--- src/rtl/wb_stage_pkg.sv ---
// Shared definitions for the writeback stage: widths, FSM state encoding and
// the register-zero address.
package mips_pkg;

  localparam int DATA_W = 32;
  localparam int REG_AW = 5;

  typedef enum logic [1:0] {
    IDLE     = 2'd0,
    WAIT_MEM = 2'd1,
    WRITE    = 2'd2
  } wb_state_t;

  localparam logic [REG_AW-1:0] REG_ZERO = 5'd0;

  // State entered when an instruction is accepted.
  function automatic wb_state_t accept_target(input logic r_en);
    return r_en ? WAIT_MEM : WRITE;
  endfunction

endpackage

--- src/rtl/wb_stage_if.sv ---
// MEM->WB handshake plus the register-file write port and retire/debug outputs.
// master = MEM stage / consumers side, slave = wb_stage.
interface wb_stage_if
  import mips_pkg::*;
#(
  parameter int DW = DATA_W,
  parameter int AW = REG_AW
);
  logic          MEM_valid;
  logic          MEM_ready;
  logic          MEM_WB_EN;
  logic          MEM_R_EN;
  logic [AW-1:0] MEM_Dest;
  logic [DW-1:0] ALU_Result;
  logic [DW-1:0] Mem_Data;
  logic          Mem_Data_Valid;
  logic          WB_Write_Enable;
  logic [AW-1:0] WB_Dest;
  logic [DW-1:0] WB_Data;
  logic          WB_Busy;
  logic          Retired;
  logic [31:0]   Retire_Count;

  modport master (
    output MEM_valid, MEM_WB_EN, MEM_R_EN, MEM_Dest, ALU_Result,
           Mem_Data, Mem_Data_Valid,
    input  MEM_ready, WB_Write_Enable, WB_Dest, WB_Data, WB_Busy,
           Retired, Retire_Count
  );

  modport slave (
    input  MEM_valid, MEM_WB_EN, MEM_R_EN, MEM_Dest, ALU_Result,
           Mem_Data, Mem_Data_Valid,
    output MEM_ready, WB_Write_Enable, WB_Dest, WB_Data, WB_Busy,
           Retired, Retire_Count
  );
endinterface

--- src/rtl/wb_stage_mem_wb_reg.sv ---
// Capture register for the retiring instruction. The data field can be
// overwritten on its own when load data comes back from memory.
module mem_wb_reg
  import mips_pkg::*;
(
  input  logic              clk,
  input  logic              rst,
  input  logic              load,
  input  logic              wb_en_d,
  input  logic              r_en_d,
  input  logic [REG_AW-1:0] dest_d,
  input  logic [DATA_W-1:0] data_d,
  input  logic              data_load,
  input  logic [DATA_W-1:0] mem_data,
  output logic              wb_en_q,
  output logic              r_en_q,
  output logic [REG_AW-1:0] dest_q,
  output logic [DATA_W-1:0] data_q
);

  always_ff @(posedge clk or posedge rst) begin
    if (rst) begin
      wb_en_q <= 1'b0;
      r_en_q  <= 1'b0;
      dest_q  <= '0;
    end else if (load) begin
      wb_en_q <= wb_en_d;
      r_en_q  <= r_en_d;
      dest_q  <= dest_d;
    end
  end

  // A new instruction always wins over a memory return.
  always_ff @(posedge clk or posedge rst) begin
    if (rst) begin
      data_q <= '0;
    end else if (load) begin
      data_q <= data_d;
    end else if (data_load) begin
      data_q <= mem_data;
    end
  end

endmodule

--- src/rtl/wb_stage.sv ---
// Writeback stage: accepts one instruction at a time, waits for load data,
// drives the register-file write port and counts retirements.
//
//   state    | meaning
//   IDLE     | nothing held, ready for an instruction
//   WAIT_MEM | load held, waiting for Mem_Data_Valid
//   WRITE    | held instruction retires this cycle; may accept the next one
module wb_stage
  import mips_pkg::*;
(
  input  logic       clk,
  input  logic       rst,
  wb_stage_if.slave  bus
);

  wb_state_t         state_q, state_d;
  logic              accept;
  logic              data_load;
  logic              wb_en_q, r_en_q;
  logic [REG_AW-1:0] dest_q;
  logic [DATA_W-1:0] data_q;
  logic [31:0]       retire_count_q;

  assign bus.MEM_ready = (state_q != WAIT_MEM);
  assign accept        = bus.MEM_valid & bus.MEM_ready;
  assign data_load     = (state_q == WAIT_MEM) & r_en_q & bus.Mem_Data_Valid;

  always_ff @(posedge clk or posedge rst) begin
    if (rst) state_q <= IDLE;
    else     state_q <= state_d;
  end

  always_comb begin
    state_d = state_q;
    case (state_q)
      IDLE: begin
        if (accept) state_d = accept_target(bus.MEM_R_EN);
      end
      WAIT_MEM: begin
        if (data_load) state_d = WRITE;
      end
      WRITE: begin
        if (accept) state_d = accept_target(bus.MEM_R_EN);
        else        state_d = IDLE;
      end
      default: state_d = IDLE;
    endcase
  end

  mem_wb_reg u_mem_wb_reg (
    .clk       (clk),
    .rst       (rst),
    .load      (accept),
    .wb_en_d   (bus.MEM_WB_EN),
    .r_en_d    (bus.MEM_R_EN),
    .dest_d    (bus.MEM_Dest),
    .data_d    (bus.ALU_Result),
    .data_load (data_load),
    .mem_data  (bus.Mem_Data),
    .wb_en_q   (wb_en_q),
    .r_en_q    (r_en_q),
    .dest_q    (dest_q),
    .data_q    (data_q)
  );

  // Counted on entry to WRITE so the count already includes the instruction
  // retiring in the current cycle.
  always_ff @(posedge clk or posedge rst) begin
    if (rst)                  retire_count_q <= '0;
    else if (state_d == WRITE) retire_count_q <= retire_count_q + 32'd1;
  end

  assign bus.WB_Write_Enable = (state_q == WRITE) & wb_en_q & (dest_q != REG_ZERO);
  assign bus.WB_Dest         = dest_q;
  assign bus.WB_Data         = data_q;
  assign bus.WB_Busy         = (state_q != IDLE);
  assign bus.Retired         = (state_q == WRITE);
  assign bus.Retire_Count    = retire_count_q;

endmodule

--- src/flat_wrapper.sv ---
// flat-port wrapper written by rule: the top's interface ports become plain ports
module wb_stage_flat import mips_pkg::*;
  (clk, rst, bus_MEM_valid, bus_MEM_WB_EN, bus_MEM_R_EN, bus_MEM_Dest, bus_ALU_Result, bus_Mem_Data, bus_Mem_Data_Valid, bus_MEM_ready, bus_WB_Write_Enable, bus_WB_Dest, bus_WB_Data, bus_WB_Busy, bus_Retired, bus_Retire_Count);
  wb_stage_if bus_i ();
  input  logic clk;
  input  logic rst;
  input wire logic [$bits(bus_i.MEM_valid)-1:0] bus_MEM_valid;
  input wire logic [$bits(bus_i.MEM_WB_EN)-1:0] bus_MEM_WB_EN;
  input wire logic [$bits(bus_i.MEM_R_EN)-1:0] bus_MEM_R_EN;
  input wire logic [$bits(bus_i.MEM_Dest)-1:0] bus_MEM_Dest;
  input wire logic [$bits(bus_i.ALU_Result)-1:0] bus_ALU_Result;
  input wire logic [$bits(bus_i.Mem_Data)-1:0] bus_Mem_Data;
  input wire logic [$bits(bus_i.Mem_Data_Valid)-1:0] bus_Mem_Data_Valid;
  output wire logic [$bits(bus_i.MEM_ready)-1:0] bus_MEM_ready;
  output wire logic [$bits(bus_i.WB_Write_Enable)-1:0] bus_WB_Write_Enable;
  output wire logic [$bits(bus_i.WB_Dest)-1:0] bus_WB_Dest;
  output wire logic [$bits(bus_i.WB_Data)-1:0] bus_WB_Data;
  output wire logic [$bits(bus_i.WB_Busy)-1:0] bus_WB_Busy;
  output wire logic [$bits(bus_i.Retired)-1:0] bus_Retired;
  output wire logic [$bits(bus_i.Retire_Count)-1:0] bus_Retire_Count;
  assign bus_i.MEM_valid = bus_MEM_valid;
  assign bus_i.MEM_WB_EN = bus_MEM_WB_EN;
  assign bus_i.MEM_R_EN = bus_MEM_R_EN;
  assign bus_i.MEM_Dest = bus_MEM_Dest;
  assign bus_i.ALU_Result = bus_ALU_Result;
  assign bus_i.Mem_Data = bus_Mem_Data;
  assign bus_i.Mem_Data_Valid = bus_Mem_Data_Valid;
  assign bus_MEM_ready = bus_i.MEM_ready;
  assign bus_WB_Write_Enable = bus_i.WB_Write_Enable;
  assign bus_WB_Dest = bus_i.WB_Dest;
  assign bus_WB_Data = bus_i.WB_Data;
  assign bus_WB_Busy = bus_i.WB_Busy;
  assign bus_Retired = bus_i.Retired;
  assign bus_Retire_Count = bus_i.Retire_Count;
  wb_stage u_core (.clk(clk), .rst(rst), .bus(bus_i));
endmodule
--- config.mk ---
export PLATFORM = ihp-sg13g2
export DESIGN_NAME = wb_stage_flat
export DESIGN_NICKNAME = d
export VERILOG_FILES = /design/src/rtl/wb_stage_pkg.sv /design/src/rtl/wb_stage_if.sv /design/src/rtl/wb_stage_mem_wb_reg.sv /design/src/rtl/wb_stage.sv /design/src/flat_wrapper.sv
export SDC_FILE = /design/constraint.sdc
export NUM_CORES = 1
export LEC_CHECK = 0
export ABC_AREA = 1
export ABC_CLOCK_PERIOD_IN_PS = 1840
export BUFFER_PORTS_ARGS = -buffer_cell sg13g2_buf_2
export CAP_MARGIN = 10
export CORE_MARGIN = 22
export CORE_UTILIZATION = 53
export DETAILED_ROUTE_END_ITERATION = 10
export HOLD_SLACK_MARGIN = 0.12
export PLACE_DENSITY = 0.92
export SYNTH_ARGS = -nofsm -noshare
export SYNTH_HDL_FRONTEND = slang
export SYNTH_HIERARCHICAL = 1
export SYNTH_SLANG_ARGS = --single-unit
--- constraint.sdc ---
create_clock -name clk -period 1.84 [get_ports clk]
set_input_delay 0.46 -clock clk [delete_from_list [all_inputs] [get_ports clk]]
set_output_delay 0.46 -clock clk [all_outputs]
set_load 0.03 [all_outputs]
==> flow_metrics.tcl, run 1 <==
set metrics [dict create \
    cts_inserted_buffers 17 \
    postCtsResizedCells 0 \
    cts_root_buf "buf_4" \
    r2r_cells 8 \
    min_from "u_core/bus.Retire_Count[31]" \
    violations "fanout limit" \
    synth_area_leader_cell "dfrbpq_1" \
    cap_violations 0 \
    portBuffers 147 \
    initial_core_util 0.539 \
    hold_violations 0 \
    path_clk_slew_ns 0.03 \
    start_kind "flip-flop" \
    syn_inst 354 \
    final_area_sq_um 7930 \
    rrSetupSlack_ns 0.46 \
    ioPinCount 148 \
    grt_pass1_vias 3191 \
    tap_cells 0 \
    drt_iter0_drc 172 \
    arrival_ns 1.60 \
    vdd.ir_drop.worst_mv 11.1 \
    hp-class "flip-flop to flip-flop" \
    ys_seq_elements 73 \
    drive_above_1_share 0.331 \
    outcome "complete, but fails checks" \
    grt_max_degree 17 \
    path_class "flip-flop to flip-flop" \
    post_drt_wl_per_cell_microns 26.9 \
    p_leak_nw 269 \
    synthTopCellsByCount "nand2_1, dfrbpq_1, nand3_1, inv_1, a21oi_1" \
    cts_max_level 4 \
    fmax_mhz 727 \
    avgSynthCellArea_sq_um 17.2 \
    coreArea_sq_um 11300 \
    seq_area_frac_synth 0.586 \
    antenna_cells 0 \
    power_density_nw_per_um2 654 \
    holdPathStages 1 \
    cts_setup_buffers 0 \
    cts_tree "done" \
    dp_hpwl_mm 12.2 \
    synthFlopType "dfrbpq_1" \
    num-nets-final 613 \
    drv_slew 0 \
    syn_nets 429 \
    dieWidth_microns 151 \
    synth.most_common_cell "nand2_1" \
    synth_top_area_frac 0.586 \
    synth_cell_type_count 25 \
    min_to "u_core/bus.Retire_Count[31]" \
    rows 28 \
    clk_path_buf_depth 2 \
    post-route-drc-count 0 \
    end_kind "flip-flop" \
    antenna_left 0 \
    routed_wl_mm 14.6 \
    track_usage 0.0885 \
    syn2layout_area_growth_pct 29.9 \
    cp.required_ns 2.06 \
    cp_max_fo 5 \
    dr_total_vias 3101 \
    hold_buffers 0 \
    grt_pass1_wl_mm 22.7 \
    yosysWarnings 5 \
    via_per_inst 5.71 \
    clock_latency_ns 0.33 \
    fin_crit_ns 1.38 \
    skew_ns 0.00301 \
    fin_crit_sh 0.748 \
    antenna_found_initial 0 \
    grt_overflow 0 \
    cts_num_sinks 73 \
    tns_ns 0 \
    firstDrtPassIters 4 \
    dieArea_sq_um 22900 \
    rsz0062_at_grt "false" \
    die_height_microns 151 \
    r2r_end "u_core/bus.Retire_Count[21]" \
    drv_fanout 1 \
    synth.area.top_cells "dfrbpq_1, nand3_1, nand2_1" \
    timing.rr.start "u_core/bus.Retire_Count[0]" \
    worst_pin_slew_ns 0.263 \
    maxSlewHeadroom 0.895 \
    synth.cell_area_sq_um 6100 \
    report.final.setup_viol 0 \
    place.gp.congestion 0.602 \
    placed_area_sq_um 7500 \
]
cell type report:
type	count	area, sq um
Inverter	27	154
Clock buffer	17	392
Multi-Input combinational cell	239	2170
Timing Repair Buffer	180	1590
Fill cell	525	3400
Clock inverter	7	38.1
Sequential cell	73	3580
cell usage in the layout, fill, tap and decap left out, drive strengths merged:
cell type  Yosys  final
buf           15    197
nand2         85     85
dfrbpq        73     73
nand3         72     72
inv           27     34
nor2          18     18
a21oi         15     15
xnor2         10     10
nor3           8      8
nor2b          8      8
xor2           7      7
mux2           7      7
nand2b         3      3
o21ai          3      3
and3           1      1
nand4          1      1
and2           1      1
through the flow:
stage / std cells / worst slack [ns] / power [W] / hold WS [ns] / utilization
after floorplan: 354 / 0.446 / 0.00360 / 0.299 / -
after global placement: 519 / 0.263 / 0.00407 / 0.271 / 0.662
after detailed placement: 519 / 0.207 / 0.00412 / 0.286 / 0.662
after CTS: 543 / 0.450 / 0.00521 / 0.292 / 0.700
after global routing: 543 / 0.348 / 0.00539 / 0.291 / 0.700
final: 543 / 0.464 / 0.00519 / 0.286 / 0.700
sequential cells by signal, indices dropped and copies added (netlist names):
| signal | flops |
|---|---|
| u_core/state_q | 2 |
| u_core/u_mem_wb_reg/dest_q | 5 |
| u_core/u_mem_wb_reg/data_q | 32 |
| u_core/u_mem_wb_reg/wb_en_q | 1 |
| u_core/u_mem_wb_reg/r_en_q | 1 |
| u_core/bus.Retire_Count | 32 |
per-layer routing:
layer	global-route usage	share of wire	wire length [microns]	vias up
Metal1	-	-	-	1590
Metal2	0.234	0.53	7780	1409
Metal3	0.132	0.43	6280	100
Metal4	0	0.037	544	2
Metal5	0	0.00062	9	-
logic make-up after synthesis:
group	share of synthesized area
xor gates and xnor gates	0.0404
AOI/OAI and AO/OA	0.0268
DFF	0.586
muxes	0.0208
and+or+nand+nor	0.268
buffers and inverters	0.0583
worst max-delay path by stage:
stage	slack, ns	end	startpoint
after global placement	0.26	u_core/bus.Retire_Count[21]	bus_MEM_valid
after detailed placement	0.21	u_core/bus.Retire_Count[21]	bus_MEM_valid
final	0.46	u_core/bus.Retire_Count[21]	u_core/bus.Retire_Count[0]
after CTS	0.45	bus_WB_Write_Enable	u_core/state_q[1]
after floorplan	0.45	u_core/bus.Retire_Count[21]	bus_MEM_valid
after global routing	0.35	u_core/bus.Retire_Count[21]	u_core/bus.Retire_Count[3]
critical path, stage by stage, from the launching register on:
cell and delay (ns):
dfrbpq_1 0.24, nand2_2 0.07, nor2_1 0.07, nand2_1 0.12, nor2_2 0.14, nand3_1 0.26, nor2b_2 0.14, nand3_1 0.12
nor2b_1 0.10
power breakdown:
group	internal, W	switching (W)
combinational	0.000450	0.000830
clock	0.000666	0.000417
sequential	0.00266	0.000165
(Power assumes the default switching activity.)
==> inputs of run 2 (changes only) <==
- ABC_CLOCK_PERIOD_IN_PS: 1840 -> 1300
- CORE_UTILIZATION: 53 -> 50
- PLACE_DENSITY: 0.92 -> 0.87
- clock period: 1.84 -> 1.3 ns (I/O delays scaled with it)
==> run 2 against run 1 <==
The flow still finishes with violations (fanout limit). Final cell count increased by 4.2%. First-iteration DRC count decreased by 13%. Routed wire length increased by 4.2%. Combinational power increased by 44%. Register-to-register slack got worse by 0.38 ns. Power increased by 42%. Flip-flop and latch count unchanged. Critical endpoint is now u_core/u_mem_wb_reg/data_q[20]. Largest cell class unchanged. Highest routed layer is now Metal4.
==> flow_metrics.tcl, run 2 (synthesized netlist as in run 1, its figures left out) <==
set metrics [dict create \
    report.final.setup_viol 0 \
    fmax_mhz 819 \
    start_kind "flip-flop" \
    antenna_found_initial 0 \
    worst_pin_slew_ns 0.225 \
    hold_violations 0 \
    drt_iter0_drc 149 \
    outcome "complete, but fails checks" \
    initial_core_util 0.504 \
    ioPinCount 148 \
    cp_max_fo 8 \
    end_kind "flip-flop" \
    num-nets-final 636 \
    final_area_sq_um 8170 \
    timing.rr.start "u_core/state_q[0]" \
    arrival_ns 1.43 \
    hp-class "input pin to flip-flop" \
    layout_common_cells "buf_2, nand2_1, dfrbpq_1" \
    dieArea_sq_um 23900 \
    preCtsSetupSlack_ns -0.0587 \
    p_leak_nw 303 \
    grt_pass1_vias 3190 \
    placed_area_sq_um 7680 \
    hold_buffers 0 \
    fin_crit_ns 1.22 \
    via_per_inst 5.60 \
    tap_cells 0 \
    drive_above_1_share 0.345 \
    power_density_nw_per_um2 901 \
    cts_max_level 4 \
    post-route-drc-count 0 \
    post_drt_wl_per_cell_microns 26.9 \
    dieWidth_microns 154 \
    fin_crit_sh 0.939 \
    dp_hpwl_mm 12.4 \
    portBuffers 147 \
    grt_max_degree 17 \
    syn2layout_area_growth_pct 33.9 \
    drv_slew 0 \
    skew_ns 0.00356 \
    path_clk_slew_ns 0.03 \
    place.gp.congestion 0.593 \
    cp.required_ns 1.51 \
    min_from "bus_MEM_Dest[2]" \
    grt_pass1_wl_mm 22.4 \
    rows 29 \
    maxSlewHeadroom 0.910 \
    dr_total_vias 3172 \
    crit_start "u_core/state_q[0]" \
    cts_tree "done" \
    cap_violations 0 \
    path_class "flip-flop to flip-flop" \
    drv_fanout 1 \
    cts_num_sinks 73 \
    clock_latency_ns 0.33 \
    power.total_w 0.00736 \
    final_common_cell "buf_2" \
    violations "fanout limit" \
    fin_ws_ns 0.0792 \
    coreArea_sq_um 12100 \
    cts_root_buf "buf_4" \
    firstDrtPassIters 4 \
    clk_path_buf_depth 2 \
    grt_overflow 0 \
    fill_cells 589 \
    cts_inserted_buffers 17 \
    tns_ns 0 \
    vdd.ir_drop.worst_mv 20.8 \
    routed_wl_mm 15.2 \
    track_usage 0.0852 \
    antenna_left 0 \
    antenna_cells 0 \
    die_height_microns 154 \
]
[run 2: changes by cell type in the layout (fill, tap and decap cells not counted), moves of 2 or more]
cell and delta:
nor3_2 +2, buf_8 +2, buf_2 +6, buf_1 +15, nor2_2 +3, nor2_1 -3, nor3_1 -2
[run 2: worst paths after layout]
path | endpoint | slack (ns) | cells after the start
max in group asynchronous | u_core/u_mem_wb_reg/data_q[2] | 0.64 | 4
min | u_core/u_mem_wb_reg/dest_q[2] | 0.19 | 2
max | u_core/u_mem_wb_reg/data_q[20] | 0.08 | 7
max reg2reg | u_core/u_mem_wb_reg/data_q[20] | 0.08 | 7
min in group asynchronous | u_core/bus.Retire_Count[2] | 0.32 | 2
min reg2reg | u_core/bus.Retire_Count[31] | 0.28 | 1
[run 2: cell type report]
cell class                 instances  area [sq um]  area share
sequential                        73          3580       0.438
multi-input combinational        239          2200       0.270
timing repair buffer             203          1810       0.221
clock buffer                      17           392      0.0480
inverter                          27           154      0.0189
clock inverter                     7          38.1     0.00466
[run 2: stage by stage]
step	util	hold slack, ns	instances
final	0.675	0.187	566
after global routing	0.675	0.157	566
after CTS	0.670	0.177	564
after detailed placement	0.635	0.281	540
after global placement	0.635	0.273	540
after floorplan	-	0.299	354
[run 2: power breakdown]
group / total, W / internal (W) / switching, W
clock: 0.00153 / 0.000942 / 0.000588
sequential: 0.00399 / 0.00376 / 0.000225
combinational: 0.00184 / 0.000667 / 0.00118
total: 0.00736 / 0.00537 / 0.00199
[run 2: layer usage]
metal / vias up / track usage / wire length (microns)
Metal1: 1636 / - / -
Metal2: 1455 / 0.215 / 7910
Metal3: 81 / 0.134 / 6840
Metal4: 0 / 0.00135 / 485
Metal5: - / 0 / 0
[run 2: what timing repair did]
action / CTS / global route
setup buffers: 0 / 2
resized for setup: 0 / 8
setup endpoints to repair: 0 / 20
endpoints found under the hold margin: 0 / 0
[run 2: worst max-delay path, cell delays in order (launching register included)]
cell,delay (ns)
dfrbpq_1,0.23
nand2_2,0.09
nor2_2,0.07
buf_1,0.17
buf_1,0.17
buf_2,0.16
nand3_1,0.13
nand3_1,0.06
==> inputs of run 3 (changes only) <==
- RECOVER_POWER: not set -> 100
- SYNTH_HIERARCHICAL: 1 -> not set
==> run 3 against run 2 <==
The run ends with fanout limit, setup timing unresolved. Clock power hardly changed. Clock-buffer cell count unchanged. Final cell count is 2.7% higher. Utilization rose by 1.5 points. First-iteration DRC count is 6.0% lower. Fmax down 7.5%. Critical path type unchanged. Largest cell class unchanged. Largest power group unchanged.
==> flow_metrics.tcl, run 3 <==
set metrics [dict create \
    outcome "complete, but fails checks" \
    violations "fanout limit, setup timing" \
    fin_util 0.690 \
    path_class "flip-flop to flip-flop" \
    hold_buffers 0 \
    synth.area.top_cells "dfrbpq_1, nor2_1, a22oi_1" \
    post-route-drc-count 0 \
    post_drt_wl_per_cell_microns 26.7 \
    portBuffers 147 \
    dr_total_vias 3264 \
    syn_inst 353 \
    antenna_left 0 \
    synth.cell_area_sq_um 6130 \
    tns_ns -0.0199 \
    start_kind "flip-flop" \
    fin_ws_ns -0.0199 \
    fin_crit_sh 1.02 \
    synth_area_leader_cell "dfrbpq_1" \
    timing.rr.start "u_core.bus.Retire_Count[3]" \
    routed_wl_mm 15.5 \
    synth_top_area_frac 0.583 \
    report.final.setup_viol 1 \
    clk_path_buf_depth 2 \
    antenna_cells 0 \
    drv_slew 0 \
    whs_ns 0.191 \
    die_height_microns 155 \
    antenna_found_initial 0 \
    rows 29 \
    cts_root_buf "buf_4" \
    drive_above_1_share 0.281 \
    drt_iter0_drc 140 \
    dieWidth_microns 155 \
    holdPathStages 2 \
    power.total_w 0.00779 \
    wl_metal4_microns 218 \
    grt_pass1_vias 3344 \
    maxSlewHeadroom 0.904 \
    fill_cells 600 \
    cap_violations 0 \
    clock_latency_ns 0.33 \
    cp_max_fo 4 \
    seqCellArea_sq_um 3590 \
    r2r_cells 11 \
    syn2layout_area_growth_pct 36.2 \
    cts_inserted_buffers 17 \
    cts_tree "done" \
    wl_metal2_mm 8.71 \
    seq_area_frac_synth 0.583 \
    dieArea_sq_um 23900 \
    num-nets-final 651 \
    final_common_cell "buf_2" \
    worst_pin_slew_ns 0.240 \
    ioPinCount 148 \
    layout_common_cells "buf_2, buf_1, dfrbpq_1" \
    p_leak_nw 287 \
    synth_cell_type_count 23 \
    dp_hpwl_mm 12.6 \
    r2r_end "u_core.bus.Retire_Count[31]" \
    track_usage 0.0874 \
    fmax_mhz 758 \
    hp-class "input pin to flip-flop" \
    cp.required_ns 1.51 \
    path_clk_slew_ns 0.03 \
    grt_pass1_wl_mm 23.2 \
    rsz0062_at_grt "true" \
    initial_core_util 0.507 \
    cts_num_sinks 73 \
    yosysWarnings 1 \
    fin_crit_ns 1.32 \
    drv_fanout 1 \
    arrival_ns 1.53 \
    syn_nets 428 \
    synthTopCellsByCount "dfrbpq_1, nor2_1, o21ai_1, nand2b_1, a22oi_1" \
    grt_max_degree 17 \
    wl_metal3_mm 6.54 \
    ys_seq_elements 73 \
    synthFlopType "dfrbpq_1" \
    place.gp.congestion 0.578 \
    vdd.ir_drop.worst_mv 9.48 \
    firstDrtPassIters 5 \
    end_kind "flip-flop" \
    min_to "u_core.u_mem_wb_reg.dest_q[1]" \
    skew_ns 0.00429 \
    avgSynthCellArea_sq_um 17.4 \
    synth.most_common_cell "dfrbpq_1" \
    cts_max_level 4 \
    via_per_inst 5.62 \
    hold_violations 0 \
    crit_start "u_core.bus.Retire_Count[3]" \
    coreArea_sq_um 12100 \
    power_density_nw_per_um2 932 \
    tap_cells 0 \
    grt_overflow 0 \
    rrSetupSlack_ns -0.02 \
    min_from "bus_MEM_Dest[1]" \
    multi_input_area_sq_um 2330 \
]
[run 3: cell type report]
class | instances | share of cell area
Clock inverter | 7 | 0.00456
Inverter | 25 | 0.0172
Multi-Input combinational cell | 237 | 0.279
Sequential cell | 73 | 0.430
Timing Repair Buffer | 222 | 0.222
Clock buffer | 17 | 0.0469
[run 3: cells by family after synthesis]
| family | count (synthesis) | synth area share |
|---|---|---|
| compound gates | 77 | 0.123 |
| xor+xnor | 18 | 0.0426 |
| buf+inv | 43 | 0.0450 |
| flops | 73 | 0.583 |
| mux | 7 | 0.0207 |
| simple gates | 135 | 0.185 |
[run 3: worst max-delay path by stage]
stage                                                 to  slack, ns  depth (start not counted)
after global routing         u_core.bus.Retire_Count[31]      -0.06                         11
final                        u_core.bus.Retire_Count[31]      -0.02                         11
after CTS                    u_core.bus.Retire_Count[31]     -0.003                         11
after global placement    u_core.u_mem_wb_reg.data_q[25]      -0.07                          8
after detailed placement  u_core.u_mem_wb_reg.data_q[24]      -0.15                          8
after floorplan              u_core.bus.Retire_Count[23]      -0.09                          7
[run 3: critical path, cell delays in order, from the launching register on]
cell and delay, ns:
dfrbpq_2 0.21, nand2_2 0.08, nor2_2 0.07, nand3_1 0.13, nor3_2 0.11, buf_2 0.12
nand3_1 0.07, buf_4 0.09, nor3_2 0.16, nand2_1 0.09, nand2_1 0.04, nand2_1 0.04
[run 3: layer usage]
metal	share of wire	up-vias	GRT usage
Metal1	-	1695	-
Metal2	0.56	1505	0.229
Metal3	0.42	62	0.133
Metal4	0.014	2	0
Metal5	0.0012	-	0
[run 3: where the power goes]
part	total, W	switching [W]	internal [W]
combinational	0.00215	0.00139	0.000766
clock	0.00154	0.000602	0.000942
sequential	0.00409	0.000231	0.00386
total	0.00779	0.00222	0.00556
[run 3: metrics by stage]
stage	setup slack, ns	instance area, sq um	instances
floorplan	-0.0862	6170	353
global placement	-0.0734	7900	551
detailed placement	-0.151	7900	551
CTS	-0.00255	8360	576
global route	-0.0633	8350	581
finish	-0.0199	8350	581
[run 3: timing repair]
action	CTS	global route
hold endpoints to repair	0	0
setup endpoints to repair	6	35
gates resized for setup	6	19
pin swaps	1	7
setup buffers	1	5
